**config.mk**
```make
export PLATFORM = ihp-sg13g2
export DESIGN_NAME = multu_unit
export DESIGN_NICKNAME = d
export VERILOG_FILES = /design/src/rtl/mul_pkg.sv /design/src/rtl/mul_step.sv /design/src/rtl/multu_unit.sv
export SDC_FILE = /design/constraint.sdc
export NUM_CORES = 1
export LEC_CHECK = 0
export ABC_AREA = 1
export CAP_MARGIN = 20
export CORE_MARGIN = 17
export CORE_UTILIZATION = 40
export CTS_BUF_LIST = sg13g2_buf_8 sg13g2_buf_16
export CTS_CLUSTER_DIAMETER = 80
export DETAILED_ROUTE_END_ITERATION = 8
export DONT_BUFFER_PORTS = 1
export PLACE_DENSITY = 0.68
export SYNTH_ARGS = -nofsm -noshare
export SYNTH_HDL_FRONTEND = slang
export SYNTH_SLANG_ARGS = --single-unit
```
**constraint.sdc**
```tcl
create_clock -name clk -period 3.95 [get_ports clk]
set_clock_uncertainty 0.2 [all_clocks]
set_input_delay 0.395 -clock clk [delete_from_list [all_inputs] [get_ports clk]]
set_output_delay 0.395 -clock clk [all_outputs]
set_load 0.05 [all_outputs]
```
**src/rtl/mul_pkg.sv**
```systemverilog
// Shared definitions for the multu engine and the decoder that drives it.
//   state_t   : engine FSM states (IDLE accepts a start, RUN iterates)
//   MUL_WIDTH : architectural operand width; HI and LO are each this wide
//   SEL_LO/HI : encoding of the lohi read-select line (shared with decoder)
package mul_pkg;

  typedef enum logic {
    IDLE = 1'b0,
    RUN  = 1'b1
  } state_t;

  localparam int MUL_WIDTH = 32;

  localparam logic SEL_LO = 1'b0;
  localparam logic SEL_HI = 1'b1;

endpackage

```
**src/rtl/mul_step.sv**
```systemverilog
// One radix-2 shift-add iteration of the unsigned multiplier.
// Ports:
//   acc, mcand   : 2*WIDTH-bit accumulator and shifted multiplicand
//   mplier       : WIDTH-bit multiplier shift register
//   acc_nx, mcand_nx, mplier_nx : values after this iteration
module mul_step #(
  parameter int WIDTH = 32
) (
  input  logic [2*WIDTH-1:0] acc,
  input  logic [2*WIDTH-1:0] mcand,
  input  logic [WIDTH-1:0]   mplier,
  output logic [2*WIDTH-1:0] acc_nx,
  output logic [2*WIDTH-1:0] mcand_nx,
  output logic [WIDTH-1:0]   mplier_nx
);

  // Sum wraps mod 2^(2*WIDTH); with unsigned operands it can never carry out.
  assign acc_nx    = mplier[0] ? (acc + mcand) : acc;
  assign mcand_nx  = mcand << 1;
  assign mplier_nx = mplier >> 1;

endmodule

```
**src/rtl/multu_unit.sv**
```systemverilog
// Multi-cycle unsigned multiplier with architectural HI/LO registers.
// A start in IDLE captures a and b; the engine then runs exactly WIDTH
// shift-add iterations and commits the full product to HI/LO atomically.
// Ports:
//   clk, reset    : clock; asynchronous active-low reset
//   start, a, b   : multu request and its operands (sampled only on accept)
//   rd_req, lohi  : mfhi/mflo read request and HI/LO select
//   result        : selected HI or LO (combinational from the registers)
//   busy          : multiply in flight
//   stall         : read requested while busy; core must hold
//   done          : one-cycle pulse after HI/LO are committed
module multu_unit
  import mul_pkg::*;
#(
  parameter int WIDTH = MUL_WIDTH
) (
  input  logic             clk,
  input  logic             reset,
  input  logic             start,
  input  logic [WIDTH-1:0] a,
  input  logic [WIDTH-1:0] b,
  input  logic             rd_req,
  input  logic             lohi,
  output logic [WIDTH-1:0] result,
  output logic             busy,
  output logic             stall,
  output logic             done
);

  localparam int CNT_W = $clog2(WIDTH + 1);

  state_t               state;
  logic [CNT_W-1:0]     cnt;
  logic [2*WIDTH-1:0]   acc;
  logic [2*WIDTH-1:0]   mcand;
  logic [WIDTH-1:0]     mplier;
  logic [WIDTH-1:0]     hi;
  logic [WIDTH-1:0]     lo;

  logic [2*WIDTH-1:0]   acc_nx;
  logic [2*WIDTH-1:0]   mcand_nx;
  logic [WIDTH-1:0]     mplier_nx;

  mul_step #(.WIDTH(WIDTH)) u_step (
    .acc       (acc),
    .mcand     (mcand),
    .mplier    (mplier),
    .acc_nx    (acc_nx),
    .mcand_nx  (mcand_nx),
    .mplier_nx (mplier_nx)
  );

  // NOTE: all state is updated with non-blocking assignments so every
  // register samples pre-edge values; blocking here would let the commit
  // of hi/lo see a half-updated accumulator.
  always_ff @(posedge clk or negedge reset) begin
    if (!reset) begin
      // NOTE: the datapath registers are reset too, so an aborted multiply
      // leaves no partial product behind and HI/LO read as zero.
      state  <= IDLE;
      cnt    <= '0;
      acc    <= '0;
      mcand  <= '0;
      mplier <= '0;
      hi     <= '0;
      lo     <= '0;
      done   <= 1'b0;
    end else begin
      case (state)
        IDLE: begin
          done <= 1'b0;
          if (start) begin
            mcand  <= {{WIDTH{1'b0}}, a};
            mplier <= b;
            acc    <= '0;
            cnt    <= CNT_W'(WIDTH);
            state  <= RUN;
          end
        end
        RUN: begin
          // A start arriving here is dropped: there is no request queue.
          acc    <= acc_nx;
          mcand  <= mcand_nx;
          mplier <= mplier_nx;
          cnt    <= cnt - CNT_W'(1);
          if (cnt == CNT_W'(1)) begin
            // Last iteration: commit straight from the step output so the
            // whole product lands in HI and LO on the same edge.
            hi    <= acc_nx[2*WIDTH-1:WIDTH];
            lo    <= acc_nx[WIDTH-1:0];
            state <= IDLE;
            done  <= 1'b1;
          end
        end
        default: state <= IDLE;
      endcase
    end
  end

  assign busy   = (state == RUN);
  assign stall  = rd_req & busy;
  assign result = (lohi == SEL_HI) ? hi : lo;

endmodule

```
==> results.json, run 1 <==
{
  "grt_pass1_vias": 11460,
  "drtPass1Iterations": 5,
  "grt_use_total": 0.07991,
  "wl_metal4_mm": 1.619,
  "antenna_found_initial": 0,
  "crit_fanout": 4,
  "synth_xor_area_frac": 0.03246,
  "cp-end-kind": "flip-flop",
  "io_buffers": 0,
  "diodes": 0,
  "internal-power_w": 0.007495,
  "io-pin-count": 104,
  "setup_tns_ns": 0,
  "grt_overflow_total": 0,
  "die_w_um": 279.7,
  "setup_viol": 0,
  "period_minus_slack_ns": 3.249,
  "wl_metal3_mm": 20.70,
  "drv_cap": 0,
  "yosysTopAreaCell": "dfrbpq_1",
  "synth_area_leaders": "dfrbpq_1 (47%), nand2_1 (11%), o21ai_1 (11%)",
  "post_cts_resized": 0,
  "relSlewSlack": 0.7490,
  "rsz0062_at_grt": "no",
  "power.switching_w": 0.003784,
  "wl_mm": 47.92,
  "topRoutingLayerUsed": "Metal5",
  "hold_path.class": "in2async",
  "tightest_slew_ns": 0.6294,
  "seqPwrFrac": 0.458,
  "vias_per_cell": 6.282,
  "drv_fanout": 0,
  "stdcell_count": 1825,
  "core_area_um2": 59340,
  "synth_comb_area_leader": "simple AND/OR/NAND/NOR gates",
  "postCtsSetupBuffers": 0,
  "synth-compound-area-share": 0.1658,
  "cp.arrival_ns": 3.22,
  "pwr-share-clk": 0.190,
  "cp_common_cell": "nand2_2",
  "power_density_nw_per_um2": 423.4,
  "h-tree-depth": 3,
  "hold_viol_final": 0,
  "fin_util": 0.4490,
  "path_clk_slew_ns": 0.03,
  "die_y_um": 279.7,
  "cts.sinks": 232,
  "area_growth_syn_to_layout_pct": 10.33,
  "combPwrFrac": 0.352,
  "num-nets-final": 1890,
  "synth_top_area_share": 0.4707,
  "path_class": "reg2reg",
  "avgSynthCellArea_um2": 14.16,
  "synthCells": 1705,
  "crit_path_start": "mcand[0]$_DFFE_PN0P_",
  "power_leakage_nw": 2203,
  "slew_viol_final": 0,
  "rows": 64,
  "worstSkewPairLatency_ns": 0.30,
  "grt_first_pass_wirelength_mm": 74.98,
  "ir_drop_uv": 26930,
  "post-route-drc-count": 0,
  "cpPeakStageDelay_ns": 0.21,
  "timing.rr.end": "hi[28]$_DFFE_PN0P_",
  "synth_nets": 1774,
  "wl_per_cell_um": 26.26,
  "drive_gt1_frac": 0.06137,
  "place.gp.congestion": 0.5222,
  "worst_setup_path_start_kind": "flip-flop",
  "post-synth-top-count-cell": "nand2_1",
  "cts_buffers": 40,
  "rrSetupSlack_ns": 0.70,
  "synth-seq-cells": 232,
  "ys_top_cells_by_count": "nand2_1 (367), o21ai_1 (280), dfrbpq_1 (232), inv_1 (185), nor2_1 (123)",
  "vias": 11470,
  "grt_max_degree": 233,
  "ff2ff_path_depth": 38,
  "dp_cells": 1729,
  "ys_warn_count": 1,
  "ys_types": 32,
  "drt_iter0_markers": 553,
  "seq_area_frac_synth": 0.4707,
  "fmax_mhz": 307.8,
  "cts_tree": "built",
  "yosys.area_share.simple": 0.2322,
  "crit_slowest_cell": "dfrbpq_1",
  "initial_core_util": 0.4070,
  "outcome": "finished, final reports clean",
  "syn_area_um2": 24150,
  "endpoint": "hi[28]$_DFFE_PN0P_",
  "muxShareOfSynthArea": 0.02254,
  "tap_cells": 0,
  "hpwl_mm": 35.77,
  "cts-root-buf": "buf_8",
  "synth-main-ff-cell": "dfrbpq_1",
  "post-route-period-util": 0.8226,
  "ant_nets": 0,
  "cts_max_path_buffers": 3,
  "r2r-start": "mcand[0]$_DFFE_PN0P_",
  "wl_metal2_mm": 25.60,
  "switching_share": 0.3354,
  "cp.required_ns": 3.92,
  "die-area_um2": 78230
}
[power groups by stage]
stage | clock [W] | sequential [W] | combinational, W
floorplan | 0 | 0.00497 | 0.00320
global placement | 0 | 0.00518 | 0.00383
detailed placement | 0 | 0.00519 | 0.00390
CTS | 0.00216 | 0.00518 | 0.00394
global route | 0.00225 | 0.00528 | 0.00442
finish | 0.00215 | 0.00517 | 0.00397
[placed cells by master, fill, tap and decap left out, types with 4 or more instances in the layout]
cell type	count
nand2_1	367
o21ai_1	280
dfrbpq_1	232
inv_1	186
nor2_1	123
buf_1	99
a21oi_1	79
a22oi_1	65
nand2_2	52
dlygate4sd3_1	50
xnor2_1	47
nand3_1	45
nand2b_1	33
buf_16	33
nor2b_1	32
mux2_1	30
nor3_1	14
buf_8	11
and2_1	8
xor2_1	7
or2_2	5
and3_1	5
or2_1	4
nor2b_2	4
[registers in the layout, indices dropped and copies added (netlist names)]
register  count
cnt           6
acc          64
lo           32
busy          1
mplier       32
done          1
hi           32
mcand        64
[logic make-up after synthesis]
logic type / Yosys count
buffers and inverters: 263
DFF: 232
xor gates and xnor gates: 54
and+or+nand+nor: 699
AOI/OAI and AO/OA: 427
muxes: 30
[metrics by stage]
| step | hold slack, ns | worst slack, ns | power (W) | instance area [µm²] |
|---|---|---|---|---|
| final | 0.01376 | 0.7006 | 0.01128 | 26640 |
| after detailed placement | 0.08210 | 0.7303 | 0.009088 | 24050 |
| after CTS | 0.004063 | 0.7193 | 0.01128 | 26640 |
| after floorplan | 0.06645 | 1.220 | 0.008164 | 24150 |
| after global placement | 0.07940 | 0.7494 | 0.009007 | 24050 |
| after global routing | 0.0002897 | 0.3118 | 0.01194 | 26640 |
[critical path, delay by kind of cell, from the launching register on]
family / cells / cell delay [ns]
AND/OR/NAND/NOR: 35 / 2.30
AO/OA/AOI/OAI: 2 / 0.37
flip-flops: 1 / 0.21
buffers and inverters: 1 / 0.03
[worst min path at each step]
stage	slack, ns	cells past startpoint	to
2_1_floorplan	0.07	2	lo[1]$_DFFE_PN0P_
3_3_place_gp	0.08	2	lo[29]$_DFFE_PN0P_
3_5_place_dp	0.08	2	lo[31]$_DFFE_PN0P_
4_1_cts	0.004	2	mplier[25]$_DFFE_PN0P_
5_1_grt	0.0003	2	mcand[7]$_DFFE_PN0P_
6_report	0.01	0	mcand[21]$_DFFE_PN0P_
[area by class of cell]
type	instances	area (µm²)
Multi-Input combinational cell	1210	10940
Fill cell	3516	32700
Clock inverter	2	16.33
Inverter	188	1029
Timing Repair Buffer	149	1535
Sequential cell	232	11370
Clock buffer	44	1756
[repair_timing]
item	4_1_cts	5_1_grt
endpoints found under the setup margin	0	0
hold endpoints to repair	50	0
hold buffers	50	0
[per-layer routing]
metal / up-vias / track usage
Metal5: - / 0
Metal4: 2 / 0.003407
Metal3: 205 / 0.1268
Metal2: 5292 / 0.1966
Metal1: 5966 / -
Power figures use the tool's default switching activity.
==> run 2: changes to the inputs <==
Clock period 3.95 ns to 3.08 ns, I/O delays scaled along.
==> results.json, run 2 (synthesis gave the netlist of run 1 again) <==
{
  "path_class": "reg2reg",
  "h-tree-depth": 3,
  "tightest_slew_ns": 0.6531,
  "worstSkewPairLatency_ns": 0.30,
  "endpoint": "acc[5]$_DFFE_PN0P_",
  "diodes": 0,
  "crit_path_start": "mcand[1]$_DFFE_PN0P_",
  "grt_first_pass_wirelength_mm": 76.10,
  "cts_buffers": 39,
  "rows": 64,
  "holdWs_ns": -0.04698,
  "io-pin-count": 104,
  "period_minus_slack_ns": 3.311,
  "vias": 12100,
  "cp.arrival_ns": 3.27,
  "cp-end-kind": "flip-flop",
  "multi_input_area_um2": 11060,
  "setup_ws_ns": -0.2309,
  "relSlewSlack": 0.7395,
  "drtPass1Iterations": 5,
  "nFillCells": 3461,
  "cts.sinks": 232,
  "crit_fanout": 4,
  "core_area_um2": 59340,
  "antenna_found_initial": 0,
  "place.gp.congestion": 0.5149,
  "rsz0062_at_grt": "yes",
  "grt_overflow_total": 0,
  "violations": "hold timing, setup timing",
  "drv_fanout": 0,
  "drive_gt1_frac": 0.07944,
  "r2r-start": "mcand[1]$_DFFE_PN0P_",
  "cts_tree": "built",
  "ir_drop_uv": 10460,
  "crit_slowest_cell": "dfrbpq_2",
  "drt_iter0_markers": 598,
  "cp_common_cell": "buf_1",
  "initial_core_util": 0.4070,
  "hold_viol_final": 4,
  "io_buffers": 0,
  "cp.required_ns": 3.04,
  "setup_viol": 2,
  "wl_per_cell_um": 26.04,
  "stdcell_count": 1926,
  "post-route-drc-count": 0,
  "die_w_um": 279.7,
  "seq_area_um2": 11380,
  "hpwl_mm": 36.08,
  "largestRegisters": "acc (64), mcand (64)",
  "path_clk_slew_ns": 0.02,
  "rrSetupSlack_ns": -0.23,
  "num-nets-final": 1991,
  "power_density_nw_per_um2": 534.0,
  "cts_max_path_buffers": 3,
  "final_common_cell": "nand2_1",
  "drv_cap": 0,
  "slew_viol_final": 0,
  "post-route-period-util": 1.075,
  "power_leakage_nw": 2158,
  "grt_max_degree": 226,
  "fmax_mhz": 302.0,
  "ff2ff_path_depth": 37,
  "outcome": "finished, violations left",
  "most-common-layout-cells": "nand2_1 (343), o21ai_1 (280), dfrbpq_1 (226), inv_1 (186), buf_1 (176)",
  "vias_per_cell": 6.280,
  "cts-root-buf": "buf_8",
  "die-area_um2": 78230,
  "worst_setup_path_start_kind": "flip-flop",
  "grt_pass1_vias": 11820,
  "ant_nets": 0,
  "timing.rr.end": "acc[5]$_DFFE_PN0P_",
  "tap_cells": 0,
  "dp_cells": 1749,
  "cpPeakStageDelay_ns": 0.21,
  "hold_path.class": "in2async",
  "area_growth_syn_to_layout_pct": 14.40,
  "dp_slack_ns": 0.006020,
  "wl_mm": 50.15,
  "grt_use_total": 0.08101,
  "die_y_um": 279.7
}
[run 2: changes by cell type in the layout (fill, tap and decap cells not counted), moves of 6 or more]
cell and delta:
nand2_2 +24, dlygate4sd3_1 +19, buf_2 +6, dfrbpq_2 +6, nand2_1 -24, dfrbpq_1 -6
buf_1 +77
[run 2: routing by layer]
layer	global-route usage	routed length [µm]
Metal5	0	56
Metal4	0.0001648	1696
Metal3	0.1298	21350
Metal2	0.2009	27050
[run 2: worst min path at each step]
stage	from	endpoint	cells past startpoint
CTS	reset	acc[18]$_DFFE_PN0P_	0
floorplan	lo[1]$_DFFE_PN0P_	lo[1]$_DFFE_PN0P_	2
finish	reset	mcand[19]$_DFFE_PN0P_	0
global placement	hi[0]$_DFFE_PN0P_	hi[0]$_DFFE_PN0P_	2
global route	reset	mcand[19]$_DFFE_PN0P_	0
detailed placement	hi[11]$_DFFE_PN0P_	hi[11]$_DFFE_PN0P_	2
[run 2: cell type report]
| cell class | instances | area share |
|---|---|---|
| clock buffers | 42 | 0.06108 |
| clock inverters | 3 | 0.0007224 |
| inverters | 188 | 0.03724 |
| multi-input cells | 1210 | 0.4002 |
| flip-flops and latches | 232 | 0.4118 |
| repair buffers | 251 | 0.08899 |
[run 2: metrics by stage]
stage | setup TNS [ns] | instance area, µm² | util | power (W)
floorplan | 0 | 24150 | - | 0.01047
global placement | 0 | 24200 | 0.4079 | 0.01162
detailed placement | 0 | 24200 | 0.4079 | 0.01172
CTS | 0 | 27030 | 0.4556 | 0.01447
global route | -5.201 | 27630 | 0.4656 | 0.01557
finish | -0.4566 | 27630 | 0.4656 | 0.01475
[run 2: repair_timing]
action | CTS | global route
hold buffers | 68 | 1
cloned | 0 | 0
pin swaps | 1 | 20
endpoints found under the setup margin | 8 | 36
setup buffers | 1 | 63
endpoints found under the hold margin | 68 | 1
gates resized for setup | 1 | 37
[run 2: worst max-delay path, delay by kind of cell (launching register included)]
kind	cells	cell delay, ns
simple gates	7	0.43
buf+inv	27	1.99
flops	1	0.21
xor+xnor	1	0.14
compound gates	2	0.21
[run 2: report_power, final]
part           internal [W]  switching [W]
combinational       0.00206        0.00337
sequential          0.00591       0.000732
clock               0.00175       0.000919
==> run 3: changes to the inputs <==
Settings changed: GPL_TIMING_DRIVEN set to 0, SETUP_SLACK_MARGIN set to 0.05, SKIP_LAST_GASP set to 1.
==> results.json, run 3 (synthesis gave the netlist of run 1 again) <==
{
  "grt_pass1_vias": 12630,
  "cp_top_family": "simple AND/OR/NAND/NOR gates",
  "crit_fanout": 5,
  "crit_slowest_cell": "dfrbpq_2",
  "path_clk_slew_ns": 0.03,
  "die-area_um2": 78230,
  "cts-root-buf": "buf_8",
  "antenna_found_initial": 0,
  "ff2ff_path_depth": 40,
  "grt_use_total": 0.09672,
  "die_y_um": 279.7,
  "initial_core_util": 0.4070,
  "area_growth_syn_to_layout_pct": 18.05,
  "diodes": 0,
  "fmax_mhz": 297.2,
  "setup_viol": 22,
  "cts_tree": "built",
  "cp.required_ns": 3.05,
  "grt_overflow_total": 0,
  "cts.sinks": 232,
  "wl_per_cell_um": 28.54,
  "place.gp.congestion": 0.5182,
  "die_w_um": 279.7,
  "setup_ws_ns": -0.2844,
  "cp.arrival_ns": 3.33,
  "r2r-start": "acc[1]$_DFFE_PN0P_",
  "power_leakage_nw": 2111,
  "power_density_nw_per_um2": 529.3,
  "cp_num_buf_inv": 4,
  "h-tree-depth": 3,
  "num-nets-final": 2076,
  "rrSetupSlack_ns": -0.28,
  "violations": "hold timing, setup timing",
  "worst_setup_path_start_kind": "flip-flop",
  "drt_iter0_markers": 695,
  "hold_path.class": "in2async",
  "endpoint": "hi[24]$_DFFE_PN0P_",
  "rsz0062_at_grt": "yes",
  "ir_drop_uv": 14760,
  "grt_max_degree": 229,
  "ant_nets": 0,
  "slew_viol_final": 0,
  "core_area_um2": 59340,
  "drv_fanout": 0,
  "period_minus_slack_ns": 3.364,
  "p_total_w": 0.01509,
  "io-pin-count": 104,
  "vias_per_cell": 6.265,
  "cpPeakStageDelay_ns": 0.23,
  "io_buffers": 0,
  "crit_cells": 40,
  "hold_viol_final": 9,
  "cp-end-kind": "flip-flop",
  "outcome": "finished, violations left",
  "drv_cap": 0,
  "cp_common_cell": "nand2_2",
  "worstSkewPairLatency_ns": 0.30,
  "relSlewSlack": 0.7439,
  "final_common_cell": "nand2_1",
  "most-common-layout-cells": "nand2_1 (341), o21ai_1 (280), buf_1 (248), dfrbpq_1 (226), inv_1 (185)",
  "largestRegisters": "acc (64), mcand (64)",
  "rows": 64,
  "wl_mm": 57.36,
  "drtPass1Iterations": 5,
  "drive_gt1_frac": 0.08458,
  "crit_path_start": "acc[1]$_DFFE_PN0P_",
  "cts_max_path_buffers": 3,
  "post-route-period-util": 1.092,
  "post-route-drc-count": 0,
  "tightest_slew_ns": 0.6420,
  "hpwl_mm": 41.93,
  "cts_buffers": 39,
  "grt_first_pass_wirelength_mm": 87.74,
  "vias": 12590,
  "tap_cells": 0,
  "timing.rr.end": "hi[24]$_DFFE_PN0P_",
  "holdWs_ns": -0.04671,
  "path_class": "reg2reg"
}
run 3: changes by cell type in the layout (fill, tap and decap cells not counted), moves of 2 or more:
cell           delta
inv_2             -2
dlygate4sd3_1     -2
nand2_2           +2
nand2_1           -2
buf_16            +3
buf_8             +9
inv_4             +2
buf_1            +72
buf_2             +2
run 3: per-stage QoR:
stage | worst slack, ns | utilization | cells | TNS, ns | cell area (µm²)
after floorplan | 0.3503 | - | 1705 | 0 | 24150
after global placement | -0.2469 | 0.4070 | 1705 | -2.299 | 24150
after detailed placement | -0.3247 | 0.4158 | 1777 | -4.080 | 24670
after CTS | -0.1750 | 0.4803 | 2024 | -1.679 | 28500
after global routing | -0.5148 | 0.4804 | 2010 | -10.08 | 28510
final | -0.2844 | 0.4804 | 2010 | -2.854 | 28510
run 3: what timing repair did:
| item | 4_1_cts | 5_1_grt |
|---|---|---|
| hold buffers | 67 | 0 |
| setup endpoints to repair | 31 | 54 |
| endpoints found under the hold margin | 65 | 0 |
| resized for setup | 15 | 32 |
| setup buffers | 136 | 50 |
| pin swaps | 10 | 34 |
run 3: area by class of cell:
class | instances | area [µm²]
clock inverter | 2 | 16.33
fill | 3444 | 30830
timing repair buffer | 261 | 2517
clock buffer | 42 | 1687
sequential | 232 | 11380
inverter | 188 | 1034
buffer | 75 | 812.9
multi-input combinational | 1210 | 11060
run 3: worst min-delay path by stage:
stage / start / to / slack [ns]
final: reset / acc[22]$_DFFE_PN0P_ / -0.05
after global routing: reset / acc[22]$_DFFE_PN0P_ / 0.008
after CTS: reset / mcand[15]$_DFFE_PN0P_ / 0.006
after detailed placement: hi[10]$_DFFE_PN0P_ / hi[10]$_DFFE_PN0P_ / 0.08
after global placement: hi[7]$_DFFE_PN0P_ / hi[7]$_DFFE_PN0P_ / 0.08
after floorplan: lo[1]$_DFFE_PN0P_ / lo[1]$_DFFE_PN0P_ / 0.07
run 3: report_power, final:
group	internal, W	total (W)	switching (W)
sequential	0.00591	0.00663	0.000719
clock	0.00175	0.00269	0.000944
combinational	0.00221	0.00576	0.00355
run 3: per-layer routing:
metal	GRT usage	vias up	routed length, µm
Metal2	0.2313	5841	28970
Metal5	0	-	0
Metal3	0.1497	402	24670
Metal4	0.01544	0	3724
Metal1	-	6349	-
